===== src/rtl/fpu_wb_queue_if.sv =====
// Regfile package and the FP issue/result/writeback bus used by fpu_wb_queue.
// reg_pkg is kept here so the interface and the queue share one definition.
package reg_pkg;
    localparam int NUM_PHYS_REGS = 64;
    localparam int WORD_SIZE     = 32;
    localparam int TAG_W         = $clog2(NUM_PHYS_REGS);

    typedef struct packed {
        logic [TAG_W-1:0]     index_in;
        logic [WORD_SIZE-1:0] data_in;
        logic                 en;
    } RegFileWritePort;
endpackage

interface fpu_wb_queue_if #(
    parameter int TAG_W = reg_pkg::TAG_W
);
    // Issue side (decoder -> queue)
    logic                          issue_valid_in;
    logic                          issue_is_mul_in;
    logic [TAG_W-1:0]              issue_dest_in;
    logic                          add_ready_out;
    logic                          mul_ready_out;
    // Result side (FPU -> queue)
    logic [reg_pkg::WORD_SIZE-1:0] fpu_result_in;
    logic                          fpu_valid_in;
    // Writeback side (queue <-> regfile arbiter)
    logic                          wb_grant_in;
    reg_pkg::RegFileWritePort      reg_pkt_out;

    modport master (
        output issue_valid_in, issue_is_mul_in, issue_dest_in,
        output fpu_result_in, fpu_valid_in, wb_grant_in,
        input  add_ready_out, mul_ready_out, reg_pkt_out
    );

    modport slave (
        input  issue_valid_in, issue_is_mul_in, issue_dest_in,
        input  fpu_result_in, fpu_valid_in, wb_grant_in,
        output add_ready_out, mul_ready_out, reg_pkt_out
    );
endinterface


===== src/rtl/fpu_wb_queue.sv =====
// Tags returning FPU results with their physical destination, buffers them and drains them to the regfile.
// Optional feature macro: FPWB_BYPASS_EN (empty-FIFO capture is written through in the same cycle).
module fpu_wb_queue
    import reg_pkg::*;
#(
    parameter int DEPTH           = 4,
    parameter int FP_MULT_LATENCY = 13,
    parameter int FP_ADD_LATENCY  = 1,
    parameter int TAG_W           = $clog2(NUM_PHYS_REGS)
) (
    input  logic                       clk_in,
    input  logic                       rst_N_in,
    input  logic                       flush_in,
    fpu_wb_queue_if.slave              bus,
    output logic [$clog2(DEPTH+1)-1:0] occupancy_out,
    output logic                       err_out
);

    localparam int SLOTS = FP_MULT_LATENCY;
    localparam int OCC_W = $clog2(DEPTH + 1);
    localparam int PTR_W = $clog2(DEPTH);
    localparam int TOT_W = $clog2(FP_MULT_LATENCY + DEPTH + 1);

    typedef struct packed {
        logic [TAG_W-1:0]     dest;
        logic [WORD_SIZE-1:0] data;
    } entry_t;

    // Slot tracker: slot 0 holds the op whose result is due this cycle.
    logic [SLOTS-1:0] slot_v;
    logic [TAG_W-1:0] slot_dest [SLOTS];

    entry_t           mem [DEPTH];
    logic [PTR_W-1:0] wr_ptr;
    logic [PTR_W-1:0] rd_ptr;

    logic [TOT_W-1:0] inflight;
    logic [TOT_W-1:0] total_after_pop;
    logic             fifo_nonempty;
    logic             pop;
    logic             credit_ok;
    logic             add_ready;
    logic             mul_ready;
    logic             issue_ok;
    logic             capture;
    logic             miss;
    logic             push;
    logic             bypass;

    // NOTE: every variable assigned in an always_comb block gets a default
    // first, so no path leaves it holding its old value (no inferred latch).
    always_comb begin
        inflight = '0;
        for (int i = 0; i < SLOTS; i++) begin
            inflight = inflight + TOT_W'(slot_v[i]);
        end
    end

    // Credit covers both in-flight ops and buffered entries, so a capture
    // can never find the FIFO full.
    always_comb begin
        fifo_nonempty   = (occupancy_out != '0);
        pop             = fifo_nonempty && bus.wb_grant_in;
        total_after_pop = inflight + TOT_W'(occupancy_out) - TOT_W'(pop);
        credit_ok       = (total_after_pop < TOT_W'(DEPTH));
        mul_ready       = credit_ok;
        add_ready       = credit_ok && !slot_v[FP_ADD_LATENCY];
        issue_ok        = bus.issue_valid_in && !flush_in &&
                          (bus.issue_is_mul_in ? mul_ready : add_ready);
        capture         = slot_v[0] && bus.fpu_valid_in && !flush_in;
        miss            = slot_v[0] && !bus.fpu_valid_in;
    end

    assign bus.add_ready_out = add_ready;
    assign bus.mul_ready_out = mul_ready;

`ifdef FPWB_BYPASS_EN
    assign bypass = capture && !fifo_nonempty;
    assign push   = capture && !(bypass && bus.wb_grant_in);
`else
    assign bypass = 1'b0;
    assign push   = capture;
`endif

    // Head is masked while empty so the port reads all-zero after reset.
    always_comb begin
        bus.reg_pkt_out = '0;
        if (fifo_nonempty) begin
            bus.reg_pkt_out.index_in = mem[rd_ptr].dest;
            bus.reg_pkt_out.data_in  = mem[rd_ptr].data;
            bus.reg_pkt_out.en       = 1'b1;
        end else if (bypass) begin
            bus.reg_pkt_out.index_in = slot_dest[0];
            bus.reg_pkt_out.data_in  = bus.fpu_result_in;
            bus.reg_pkt_out.en       = 1'b1;
        end
    end

    // NOTE: sequential state is updated with non-blocking assignments only,
    // so the shift reads every slot's pre-edge value regardless of loop order.
    always_ff @(posedge clk_in or negedge rst_N_in) begin
        if (!rst_N_in) begin
            slot_v <= '0;
            for (int i = 0; i < SLOTS; i++) begin
                slot_dest[i] <= '0;
            end
        end else if (flush_in) begin
            slot_v <= '0;
        end else begin
            slot_v <= {1'b0, slot_v[SLOTS-1:1]};
            for (int i = 0; i < SLOTS - 1; i++) begin
                slot_dest[i] <= slot_dest[i+1];
            end
            // A new issue lands after the shift, so it wins its slot.
            if (issue_ok) begin
                if (bus.issue_is_mul_in) begin
                    slot_v[FP_MULT_LATENCY-1]    <= 1'b1;
                    slot_dest[FP_MULT_LATENCY-1] <= bus.issue_dest_in;
                end else begin
                    slot_v[FP_ADD_LATENCY-1]    <= 1'b1;
                    slot_dest[FP_ADD_LATENCY-1] <= bus.issue_dest_in;
                end
            end
        end
    end

    always_ff @(posedge clk_in or negedge rst_N_in) begin
        if (!rst_N_in) begin
            err_out <= 1'b0;
        end else if (flush_in) begin
            err_out <= 1'b0;
        end else if (miss) begin
            err_out <= 1'b1;
        end
    end

    always_ff @(posedge clk_in or negedge rst_N_in) begin
        if (!rst_N_in) begin
            wr_ptr        <= '0;
            rd_ptr        <= '0;
            occupancy_out <= '0;
        end else if (flush_in) begin
            wr_ptr        <= '0;
            rd_ptr        <= '0;
            occupancy_out <= '0;
        end else begin
            if (push) begin
                wr_ptr <= wr_ptr + PTR_W'(1);
            end
            if (pop) begin
                rd_ptr <= rd_ptr + PTR_W'(1);
            end
            case ({push, pop})
                2'b10:   occupancy_out <= occupancy_out + OCC_W'(1);
                2'b01:   occupancy_out <= occupancy_out - OCC_W'(1);
                default: occupancy_out <= occupancy_out;
            endcase
        end
    end

    // NOTE: the result storage has no reset; stale entries are never visible
    // because the read side is gated by occupancy_out.
    always_ff @(posedge clk_in) begin
        if (push) begin
            mem[wr_ptr] <= '{dest: slot_dest[0], data: bus.fpu_result_in};
        end
    end

    a_no_overflow: assert property (@(posedge clk_in) disable iff (!rst_N_in)
        !(push && !pop && occupancy_out == OCC_W'(DEPTH)));

    a_no_underflow: assert property (@(posedge clk_in) disable iff (!rst_N_in)
        !(pop && occupancy_out == '0));

endmodule


===== src/flat_wrapper.sv =====
// flat-port wrapper written by rule: the top's interface ports become plain ports
module fpu_wb_queue_flat import reg_pkg::*;
#(
    parameter int DEPTH           = 4,
    parameter int FP_MULT_LATENCY = 13,
    parameter int FP_ADD_LATENCY  = 1,
    parameter int TAG_W           = $clog2(NUM_PHYS_REGS)
)
  (clk_in, rst_N_in, flush_in, occupancy_out, err_out, bus_issue_valid_in, bus_issue_is_mul_in, bus_issue_dest_in, bus_fpu_result_in, bus_fpu_valid_in, bus_wb_grant_in, bus_add_ready_out, bus_mul_ready_out, bus_reg_pkt_out);
  fpu_wb_queue_if #(.TAG_W(TAG_W)) bus_i ();
  input  logic clk_in;
  input  logic rst_N_in;
  input  logic flush_in;
  output logic [$clog2(DEPTH+1)-1:0] occupancy_out;
  output logic err_out;
  input wire logic [$bits(bus_i.issue_valid_in)-1:0] bus_issue_valid_in;
  input wire logic [$bits(bus_i.issue_is_mul_in)-1:0] bus_issue_is_mul_in;
  input wire logic [$bits(bus_i.issue_dest_in)-1:0] bus_issue_dest_in;
  input wire logic [$bits(bus_i.fpu_result_in)-1:0] bus_fpu_result_in;
  input wire logic [$bits(bus_i.fpu_valid_in)-1:0] bus_fpu_valid_in;
  input wire logic [$bits(bus_i.wb_grant_in)-1:0] bus_wb_grant_in;
  output wire logic [$bits(bus_i.add_ready_out)-1:0] bus_add_ready_out;
  output wire logic [$bits(bus_i.mul_ready_out)-1:0] bus_mul_ready_out;
  output wire logic [$bits(bus_i.reg_pkt_out)-1:0] bus_reg_pkt_out;
  assign bus_i.issue_valid_in = bus_issue_valid_in;
  assign bus_i.issue_is_mul_in = bus_issue_is_mul_in;
  assign bus_i.issue_dest_in = bus_issue_dest_in;
  assign bus_i.fpu_result_in = bus_fpu_result_in;
  assign bus_i.fpu_valid_in = bus_fpu_valid_in;
  assign bus_i.wb_grant_in = bus_wb_grant_in;
  assign bus_add_ready_out = bus_i.add_ready_out;
  assign bus_mul_ready_out = bus_i.mul_ready_out;
  assign bus_reg_pkt_out = bus_i.reg_pkt_out;
  fpu_wb_queue #(.DEPTH(DEPTH), .FP_MULT_LATENCY(FP_MULT_LATENCY), .FP_ADD_LATENCY(FP_ADD_LATENCY), .TAG_W(TAG_W)) u_core (.clk_in(clk_in), .rst_N_in(rst_N_in), .flush_in(flush_in), .bus(bus_i), .occupancy_out(occupancy_out), .err_out(err_out));
endmodule

===== config.mk =====
export PLATFORM = ihp-sg13g2
export DESIGN_NAME = fpu_wb_queue_flat
export DESIGN_NICKNAME = d
export VERILOG_FILES = /design/src/rtl/fpu_wb_queue_if.sv /design/src/rtl/fpu_wb_queue.sv /design/src/flat_wrapper.sv
export SDC_FILE = /design/constraint.sdc
export NUM_CORES = 1
export LEC_CHECK = 0
export ABC_AREA = 1
export CAP_MARGIN = 15
export CELL_PAD_IN_SITES_DETAIL_PLACEMENT = 1
export CELL_PAD_IN_SITES_GLOBAL_PLACEMENT = 2
export CORE_ASPECT_RATIO = 1.2
export CORE_UTILIZATION = 30
export CTS_BUF_LIST = sg13g2_buf_8
export DETAILED_ROUTE_END_ITERATION = 8
export DONT_BUFFER_PORTS = 1
export GPL_ROUTABILITY_DRIVEN = 0
export HOLD_SLACK_MARGIN = 0.08
export PLACE_DENSITY = 0.73
export SYNTH_ARGS = -nofsm -noshare
export SYNTH_HDL_FRONTEND = slang
export SYNTH_SLANG_ARGS = --single-unit

===== constraint.sdc =====
create_clock -name clk_in -period 2.4 [get_ports clk_in]
set_input_delay 0.48 -clock clk_in [delete_from_list [all_inputs] [get_ports clk_in]]
set_output_delay 0.48 -clock clk_in [all_outputs]
set_load 0.01 [all_outputs]

==> results.cfg, run 1 <==
[yosys]
yosysWarnings = 1
synth_area_um2 = 21000
synth_cell_type_count = 24
seq_area_frac_synth_pct = 58.6
syn_avg_cell_area_um2 = 15.8
ys_ff_latch = 251
netlist_instances = 1332

[sta]
finalCriticalPeriod_ns = 2.38
min_period_over_period_pct = 99.1
rsz0062_at_grt = true
slew_headroom_pct = 84.5
hold_violations = 0
setup_violations = 0
setup_ws_ns = 0.0216
tightest_slew_ns = 0.389
drv_slew = 0
fin_skew_ns = 0.00768
fmax_mhz = 420
drv_fanout = 0

[die]
core_area_um2 = 69200
pin_count = 90
fp.dieH_um = 325
die_w_um = 276
rows = 76
start_util_pct = 30.3
dieArea_um2 = 89800
nWellTaps = 0

[worst_hold_path]
hold_path_end = u_core.err_out
hold_path_class = in2reg
min-delay-start = flush_in
hold_path_depth = 1

[global_routing]
antenna_found_initial = 0
grt_usage_pct = 5.71
grtUsagemetal3_pct = 9.31
metal2_usage_pct = 14.0
gr-total-overflow = 0
busiest_layer = Metal2
grt_pass1_vias = 9488
grt_start_max_net_pins = 156
grt_pass1_wl_um = 61500
grt_use_metal4_pct = 0

[final_layout]
area_delta_synth_final_pct = 11.5
multi_input_area_um2 = 7200
antennaDiodeCount = 0
final_net_count = 1607
filler_cell_count = 4973
final_util_pct = 33.8
seq_area_um2 = 12300
drive_gt1_share_pct = 5.37

[clock_tree]
cts_tree = done
cts_root_buf = buf_8
cts-htree-levels = 3
cts_sinks = 251
clk_latency_ns = 0.28
clockBufferDepth = 3
cts_made_buffers = 41
path_clk_slew_ns = 0.03

[routing]
drt_first_pass_iters = 4
ant_nets = 0
drtIter0Drc = 394
wire_per_inst_um = 24.9
drc_errors = 0
via_per_inst = 5.57
vias = 8713
detail_route.wirelength_um = 39000

[setup_path]
cp_max_fo = 5
r2r-start = u_core.occupancy_out[1]
critPathKind = reg2out
r2r_end = u_core.slot_dest[2]
end_kind = output port
worstSetupStartpointType = flop
cp_data_required_time_ns = 1.92
rr_worst_depth = 21
reg2reg_slack_ns = 0.18
cp.arrival_ns = 1.90

[pwr]
vdd_drop_max_mv = 9.30
seq_power_share_pct = 60.9
powerDensity_nw_per_um2 = 462
switching_share_pct = 22.8
p_sw_mw = 2.46
clock_power_share_pct = 21.6
p_leak_nw = 2820
combPwrFrac_pct = 17.5
internal-power_mw = 8.34

[placement]
io_buffers = 0
dp_hpwl_um = 28500
pre_cts_ws_ns = 0.0923

[status]
status = complete, no violations

[job]
drv_cap = 0
[sequential cells by signal, summed over array words and instances, names as in the netlist]
register              cells
u_core.err_out            1
u_core.mem              152
u_core.slot_v            13
u_core.rd_ptr             2
u_core.wr_ptr             2
u_core.slot_dest         78
u_core.occupancy_out      3
[power groups by stage]
stage	clock network, mW	logic [mW]	registers [mW]
floorplan	0	1.36	6.58
global placement	0	1.82	6.63
detailed placement	0	1.87	6.64
CTS	2.42	1.94	6.59
global route	2.58	2.18	6.62
finish	2.33	1.89	6.58
[logic make-up (layout without fill, tap and decap cells)]
logic type / Yosys count / in the layout / synth area share, %
xor+xnor: 8 / 8 / 0.553
simple gates: 468 / 468 / 17.8
mux: 1 / 1 / 0.0864
buf+inv: 242 / 324 / 7.21
compound gates: 361 / 361 / 15.7
flops: 251 / 251 / 58.6
other cells: 1 / 152 / 0.0346
[synth_stat cells, drive strengths merged]
| cell type | count | area, µm² |
|---|---|---|
| a21oi | 119 | 1100 |
| dfrbpq | 251 | 12300 |
| a21o | 2 | 25.4 |
| o21ai | 240 | 2180 |
| nor2 | 50 | 377 |
| nor3 | 2 | 18.1 |
| xor2 | 2 | 29.0 |
| inv | 155 | 849 |
| xnor2 | 6 | 87.1 |
| nand4 | 1 | 10.9 |
| buf | 87 | 664 |
| and2 | 3 | 27.2 |
| tiehi | 1 | 7.26 |
| nor2b | 4 | 36.3 |
| nand2 | 259 | 1920 |
| nand3 | 70 | 635 |
| mux2 | 1 | 18.1 |
| nand2b | 79 | 722 |
[what timing repair did]
item                                    4_1_cts  5_1_grt
pin swaps                                    14        9
endpoints found under the setup margin        2        6
setup buffers                                 8        3
hold buffers                                  0        0
gates resized for setup                      10        5
hold endpoints to repair                      0        0
[placed cells by master, fill, tap and decap left out]
cell      instances
buf_4             3
inv_4             1
nand2_1         243
nand2b_2          1
xor2_1            2
a21oi_1         116
and2_1            3
nor2_1           45
nor3_1            2
a21oi_2           3
nand4_1           1
nand2_2          16
nand3_1          70
inv_1           157
o21ai_1         240
a21o_1            2
inv_2             2
xnor2_1           6
nor2_2            5
buf_2             7
nand2b_1         78
buf_1           111
tiehi           152
mux2_1            1
nor2b_1           4
dfrbpq_1        248
dfrbpq_2          3
buf_8            43
[worst max path at each step]
stage                             from           endpoint  slack (ns)
3_3_place_gp           bus_wb_grant_in  bus_add_ready_out        0.14
6_report       u_core.occupancy_out[1]  bus_add_ready_out        0.02
3_5_place_dp           bus_wb_grant_in  bus_add_ready_out        0.09
2_1_floorplan          bus_wb_grant_in  bus_add_ready_out        0.33
4_1_cts        u_core.occupancy_out[2]  bus_add_ready_out       -0.02
5_1_grt        u_core.occupancy_out[1]  bus_add_ready_out       -0.20
[stage by stage]
step	area [µm²]	power, mW	TNS (ns)	hold slack, ns	instances
6_report	23400	10.8	0	0.255	1565
5_1_grt	23400	11.4	-0.483	0.249	1565
3_5_place_dp	22300	8.51	0	0.279	1508
4_1_cts	23400	10.9	-0.0165	0.254	1562
3_3_place_gp	22300	8.45	0	0.266	1507
2_1_floorplan	22100	7.94	0	0.259	1483
[layout make-up]
class | count | share of cell area, %
Sequential cell | 251 | 52.5
Multi-Input combinational cell | 838 | 30.8
Tie cell | 152 | 4.71
Clock buffer | 41 | 4.13
Timing Repair Buffer | 123 | 4.10
Inverter | 155 | 3.64
Clock inverter | 5 | 0.116
[routing by layer]
layer	part of all wire [%]	vias to the layer above	routed length (µm)
Metal1	-	4797	-
Metal2	55	3898	21400
Metal3	44	18	17300
Metal4	0.54	0	210
Metal5	0	-	0
[critical path: stages (launching register included)]
cell      delay [ns]
dfrbpq_2        0.21
nor2_2          0.09
nand2_2         0.12
nand3_1         0.11
nand3_1         0.16
nand3_1         0.08
nand3_1         0.17
inv_1           0.07
a21oi_2         0.04
nand2b_2        0.12
nand2_1         0.05
nand2_1         0.06
nand2_2         0.05
nor2_1          0.04
nor2_2          0.08
nand2_2         0.08
nor2_2          0.09
Note: power is estimated with default switching activity, not from simulation.
==> run 2: changes to the inputs <==
==> constraint.sdc (replaced) <==
create_clock -name clk_in -period 2.6 [get_ports clk_in]
set_input_delay 0.52 -clock clk_in [delete_from_list [all_inputs] [get_ports clk_in]]
set_output_delay 0.52 -clock clk_in [all_outputs]
set_load 0.01 [all_outputs]
==> run 2 against run 1 <==
  * Clock skew grew 0.0010 ns
  * Non-clock buffer count is 3 lower
  * Combinational power down 8%
  * Global-route usage up 0.087 points
  * Via count barely moved
  * Core utilization is 0.087 points lower
  * Largest power group unchanged
  * Die area did not move
==> results.cfg, run 2 (synthesis results as in run 1) <==
[setup_path]
reg2reg_slack_ns = 0.19
rr_worst_depth = 21
worstPathCellList = nor2_2, nand2_2, nand3_1, buf_8, xor2_1, inv_1, xnor2_1, xnor2_1, inv_1, nand2_1, nand3_1, nand2_2, nor2_1, nor2_2, nand2_2, nor2_2
crit_end = bus_add_ready_out
cp_slowest_cell = dfrbpq_2
cp_max_fo = 5
cp_data_required_time_ns = 2.08
worstSetupStartpointType = flop
startpoint = u_core.occupancy_out[2]
max_stage_delay_ns = 0.22
end_kind = output port
cp.arrival_ns = 1.91
r2r-start = u_core.occupancy_out[2]
critPathKind = reg2out
r2r_end = u_core.slot_dest[3]

[pwr]
power_mw = 9.98
combPwrFrac_pct = 17.3
vdd_drop_max_mv = 8.58
seq_power_share_pct = 60.8
internal-power_mw = 7.71
p_sw_mw = 2.27
powerDensity_nw_per_um2 = 427
switching_share_pct = 22.7
clock_power_share_pct = 21.8
p_leak_nw = 2820

[die]
pin_count = 90
fp.dieH_um = 325
die_w_um = 276
nWellTaps = 0
dieArea_um2 = 89800
core_area_um2 = 69200
rows = 76
start_util_pct = 30.3

[routing]
detail_route.wirelength_um = 39800
drt-metal2-wl_um = 22000
wl_metal3_um = 17500
via_per_inst = 5.59
wire_per_inst_um = 25.5
ant_nets = 0
drtIter0Drc = 333
dr_wl_metal4_um = 369
vias = 8708
drt_first_pass_iters = 4
drc_errors = 0

[placement]
placed_area_um2 = 22200
pre_cts_ws_ns = 0.119
dp_cells = 1504
dp_hpwl_um = 29100
io_buffers = 0

[final_layout]
mostFrequentLayoutCell = dfrbpq_1
reg_top3 = u_core.mem x152, u_core.slot_dest x78, u_core.slot_v x13
largest_reg_flops = 152
layout_common_cells = dfrbpq_1 (248), nand2_1 (246), o21ai_1 (240)
regMostFlops = u_core.mem
final_cell_area_um2 = 23400
final_net_count = 1604
filler_cell_count = 4987
antennaDiodeCount = 0
drive_gt1_share_pct = 5.13
stdcell_count = 1559
area_delta_synth_final_pct = 11.2

[sta]
setup_ws_ns = 0.172
setup_violations = 0
finalCriticalPeriod_ns = 2.43
tightest_slew_ns = 0.370
min_period_over_period_pct = 93.4
slew_headroom_pct = 85.2
drv_fanout = 0
hold_violations = 0
timing.setup.tns_ns = 0
fmax_mhz = 412
fin_skew_ns = 0.00871
drv_slew = 0
rsz0062_at_grt = true

[global_routing]
grt_pass1_vias = 9299
gr-total-overflow = 0
antenna_found_initial = 0
grt_pass1_wl_um = 61900
grt_start_max_net_pins = 156
grt_usage_pct = 5.80

[clock_tree]
path_clk_slew_ns = 0.03
cts_tree = done
cts_made_buffers = 41
clockBufferDepth = 3
cts_root_buf = buf_8
clk_latency_ns = 0.28
cts_sinks = 251
cts-htree-levels = 3

[worst_hold_path]
hold_path_class = reg2reg

[status]
status = complete, no violations

[job]
drv_cap = 0
==> run 2: cell count changes in the layout (fill, tap and decap cells not counted), sizes merged <==
| cell | before | now |
|---|---|---|
| buf | 164 | 162 |
| inv | 160 | 156 |
==> run 2: what timing repair did <==
item / CTS / global route
gates resized for setup: 0 / 8
setup buffers: 3 / 10
pin swaps: 2 / 15
setup endpoints to repair: 2 / 3
endpoints found under the hold margin: 0 / 0
hold buffers: 0 / 0
==> run 2: critical path, delay by kind of cell (launching register included) <==
family                 cells  cell delay [ns]
buffers and inverters      3             0.25
AND/OR/NAND/NOR           10             0.80
flip-flops                 1             0.22
XOR/XNOR                   3             0.34
==> run 2: cell type report <==
| type | count | area (µm²) | share of cell area, % |
|---|---|---|---|
| sequential | 251 | 12300 | 52.7 |
| clock buffer | 42 | 991 | 4.24 |
| inverter | 155 | 851 | 3.64 |
| clock inverter | 1 | 7.26 | 0.0311 |
| multi-input combinational | 838 | 7190 | 30.8 |
| timing repair buffer | 120 | 909 | 3.89 |
| tie | 152 | 1100 | 4.72 |
==> run 2: power groups by stage <==
stage,clock network (mW),registers [mW],logic (mW)
2_1_floorplan,0,6.07,1.25
3_3_place_gp,0,6.11,1.68
3_5_place_dp,0,6.12,1.72
4_1_cts,2.25,6.07,1.75
5_1_grt,2.41,6.10,2.00
6_report,2.18,6.07,1.73
==> run 2: worst min path at each step <==
stage / start / to / slack (ns) / cells after the start
4_1_cts: u_core.slot_v[11] / u_core.slot_v[10] / 0.28 / 2
2_1_floorplan: u_core.slot_v[11] / u_core.slot_v[10] / 0.26 / 2
3_5_place_dp: u_core.slot_v[11] / u_core.slot_v[10] / 0.27 / 2
5_1_grt: flush_in / u_core.err_out / 0.27 / 1
3_3_place_gp: u_core.slot_v[4] / u_core.slot_v[3] / 0.27 / 2
6_report: u_core.slot_v[11] / u_core.slot_v[10] / 0.28 / 2
==> run 2: stage by stage <==
stage,utilization [%],hold slack [ns]
3_5_place_dp,32.1,0.274
4_1_cts,33.6,0.282
2_1_floorplan,-,0.259
5_1_grt,33.7,0.267
3_3_place_gp,32.1,0.266
6_report,33.7,0.277
==> run 2: per-layer routing <==
metal   track usage (%)  share of wire, %
Metal2             14.3                55
Metal4           0.0380              0.93
Metal5                0                 0
Metal3             9.31                44
==> run 3: changes to the inputs <==
--- a/config.mk
+++ b/config.mk
@@ -6,6 +6,7 @@
 export NUM_CORES = 1
 export LEC_CHECK = 0
 export ABC_AREA = 1
+export ABC_CLOCK_PERIOD_IN_PS = 2500
 export CAP_MARGIN = 15
 export CELL_PAD_IN_SITES_DETAIL_PLACEMENT = 1
 export CELL_PAD_IN_SITES_GLOBAL_PLACEMENT = 2
@@ -16,7 +17,7 @@
 export DONT_BUFFER_PORTS = 1
 export GPL_ROUTABILITY_DRIVEN = 0
 export HOLD_SLACK_MARGIN = 0.08
-export PLACE_DENSITY = 0.73
+export PLACE_DENSITY = 0.63
 export SYNTH_ARGS = -nofsm -noshare
 export SYNTH_HDL_FRONTEND = slang
 export SYNTH_SLANG_ARGS = --single-unit
==> constraint.sdc (replaced) <==
create_clock -name clk_in -period 2.5 [get_ports clk_in]
set_input_delay 0.5 -clock clk_in [delete_from_list [all_inputs] [get_ports clk_in]]
set_output_delay 0.5 -clock clk_in [all_outputs]
set_load 0.01 [all_outputs]
==> run 3 against run 2 <==
  * Die area did not move
  * First-iteration DRC count fell by 3.0%
  * Largest power group unchanged
  * Clock-buffer cell count fell by 1
  * Global-route usage rose by 0.082 points
  * Cell count fell by 0.13%
  * Worst hold slack got worse by 0.0013 ns
  * Power rose by 4.3%
  * Critical path type unchanged
==> results.cfg, run 3 (synthesis results as in run 1) <==
[status]
status = complete, no violations

[sta]
min_period_over_period_pct = 96.4
drv_slew = 0
fin_skew_ns = 0.00779
setup_violations = 0
setup_ws_ns = 0.0912
drv_fanout = 0
timing.hold.ws_ns = 0.275
fmax_mhz = 415
hold_violations = 0
rsz0062_at_grt = true
timing.setup.tns_ns = 0
slew_headroom_pct = 84.8
finalCriticalPeriod_ns = 2.41
tightest_slew_ns = 0.381

[setup_path]
cp.arrival_ns = 1.91
cp_max_fo = 6
startpoint = u_core.occupancy_out[0]
critPathKind = reg2out
end_kind = output port
cp_common_cell = nand2_2
cp_data_required_time_ns = 2.00
worstSetupStartpointType = flop
worstPathCellList = inv_4, nand2_2, nand2_2, nand2_1, nand3_1, nand2_2, nand2_2, nand3_1, buf_2, nand3_1, nand3_1, nand2_1, nand2_2, nand2_2, nand2_2, nand3_1, nand2_2, nor2_2
max_stage_delay_ns = 0.24
cp_slowest_cell = dfrbpq_2
r2r-start = u_core.occupancy_out[2]

[routing]
via_per_inst = 5.57
vias = 8677
wire_per_inst_um = 25.8
drt_first_pass_iters = 4
drtIter0Drc = 323
ant_nets = 0
detail_route.wirelength_um = 40200
drc_errors = 0

[clock_tree]
cts_root_buf = buf_8
path_clk_slew_ns = 0.03
cts-htree-levels = 3
clockBufferDepth = 3
cts_tree = done
cts_sinks = 251
clk_latency_ns = 0.28
cts_made_buffers = 41
cts_hold_buffers = 0

[placement]
dp_hpwl_um = 29300
pre_cts_ws_ns = 0.0624
dp_cells = 1499
io_buffers = 0
placed_area_um2 = 22200

[pwr]
powerDensity_nw_per_um2 = 445
power_mw = 10.4
vdd_drop_max_mv = 4.10
p_leak_nw = 2830

[die]
dieArea_um2 = 89800
core_area_um2 = 69200
nWellTaps = 0
pin_count = 90
start_util_pct = 30.3
fp.dieH_um = 325
rows = 76
die_w_um = 276

[worst_hold_path]
hold_path_class = reg2reg
min-delay-start = u_core.slot_v[11]

[final_layout]
final_cell_area_um2 = 23400
reg_top3 = u_core.mem x152, u_core.slot_dest x78, u_core.slot_v x13
largest_reg_flops = 152
regMostFlops = u_core.mem
antennaDiodeCount = 0
stdcell_count = 1557
layout_common_cells = dfrbpq_1 (248), o21ai_1 (240), nand2_1 (238)
final_util_pct = 33.8
area_delta_synth_final_pct = 11.3
final_net_count = 1603
drive_gt1_share_pct = 6.23
mostFrequentLayoutCell = dfrbpq_1

[global_routing]
grt_usage_pct = 5.88
grt_pass1_wl_um = 62700
grt_pass1_vias = 9431
antenna_found_initial = 0
gr-total-overflow = 0
grt_start_max_net_pins = 156

[job]
drv_cap = 0
==> run 3: final timing paths <==
kind / end / slack (ns) / cells after the start
worst max-delay path: bus_add_ready_out / 0.09 / 18
worst min-delay path: u_core.slot_v[10] / 0.28 / 2
worst max register to register: u_core.slot_dest[1] / 0.23 / 21
worst min register to register: u_core.slot_v[10] / 0.28 / 2
max in group asynchronous: u_core.slot_dest[57] / 2.08 / 0
min in group asynchronous: u_core.occupancy_out[1] / 0.32 / 0
==> run 3: final cells by class <==
class	count	area (µm²)
Inverter	155	851
Sequential cell	251	12300
Clock inverter	1	10.9
Multi-Input combinational cell	838	7220
Clock buffer	41	967
Fill cell	4986	45800
Timing Repair Buffer	119	922
Tie cell	152	1100
==> run 3: worst max-delay path: cells and delay by family, from the launching register on <==
| family | cells | cell delay (ns) |
|---|---|---|
| buffers and inverters | 2 | 0.16 |
| flip-flops | 1 | 0.24 |
| AND/OR/NAND/NOR | 16 | 1.26 |
==> run 3: timing repair <==
| action | CTS | global route |
|---|---|---|
| setup endpoints to repair | 2 | 5 |
| setup buffers | 4 | 12 |
| gates resized for setup | 6 | 14 |
| pin swaps | 3 | 17 |
==> run 3: metal layers <==
metal / vias up / track usage, % / routed length (µm)
Metal3: 25 / 9.77 / 18100
Metal2: 3865 / 14.2 / 22000
Metal5: - / 0 / 0
Metal1: 4787 / - / -
Metal4: 0 / 0 / 166
==> run 3: power by group <==
part / switching [mW] / internal, mW
sequential: 0.168 / 6.15
combinational: 1.18 / 0.644
clock: 1.04 / 1.22
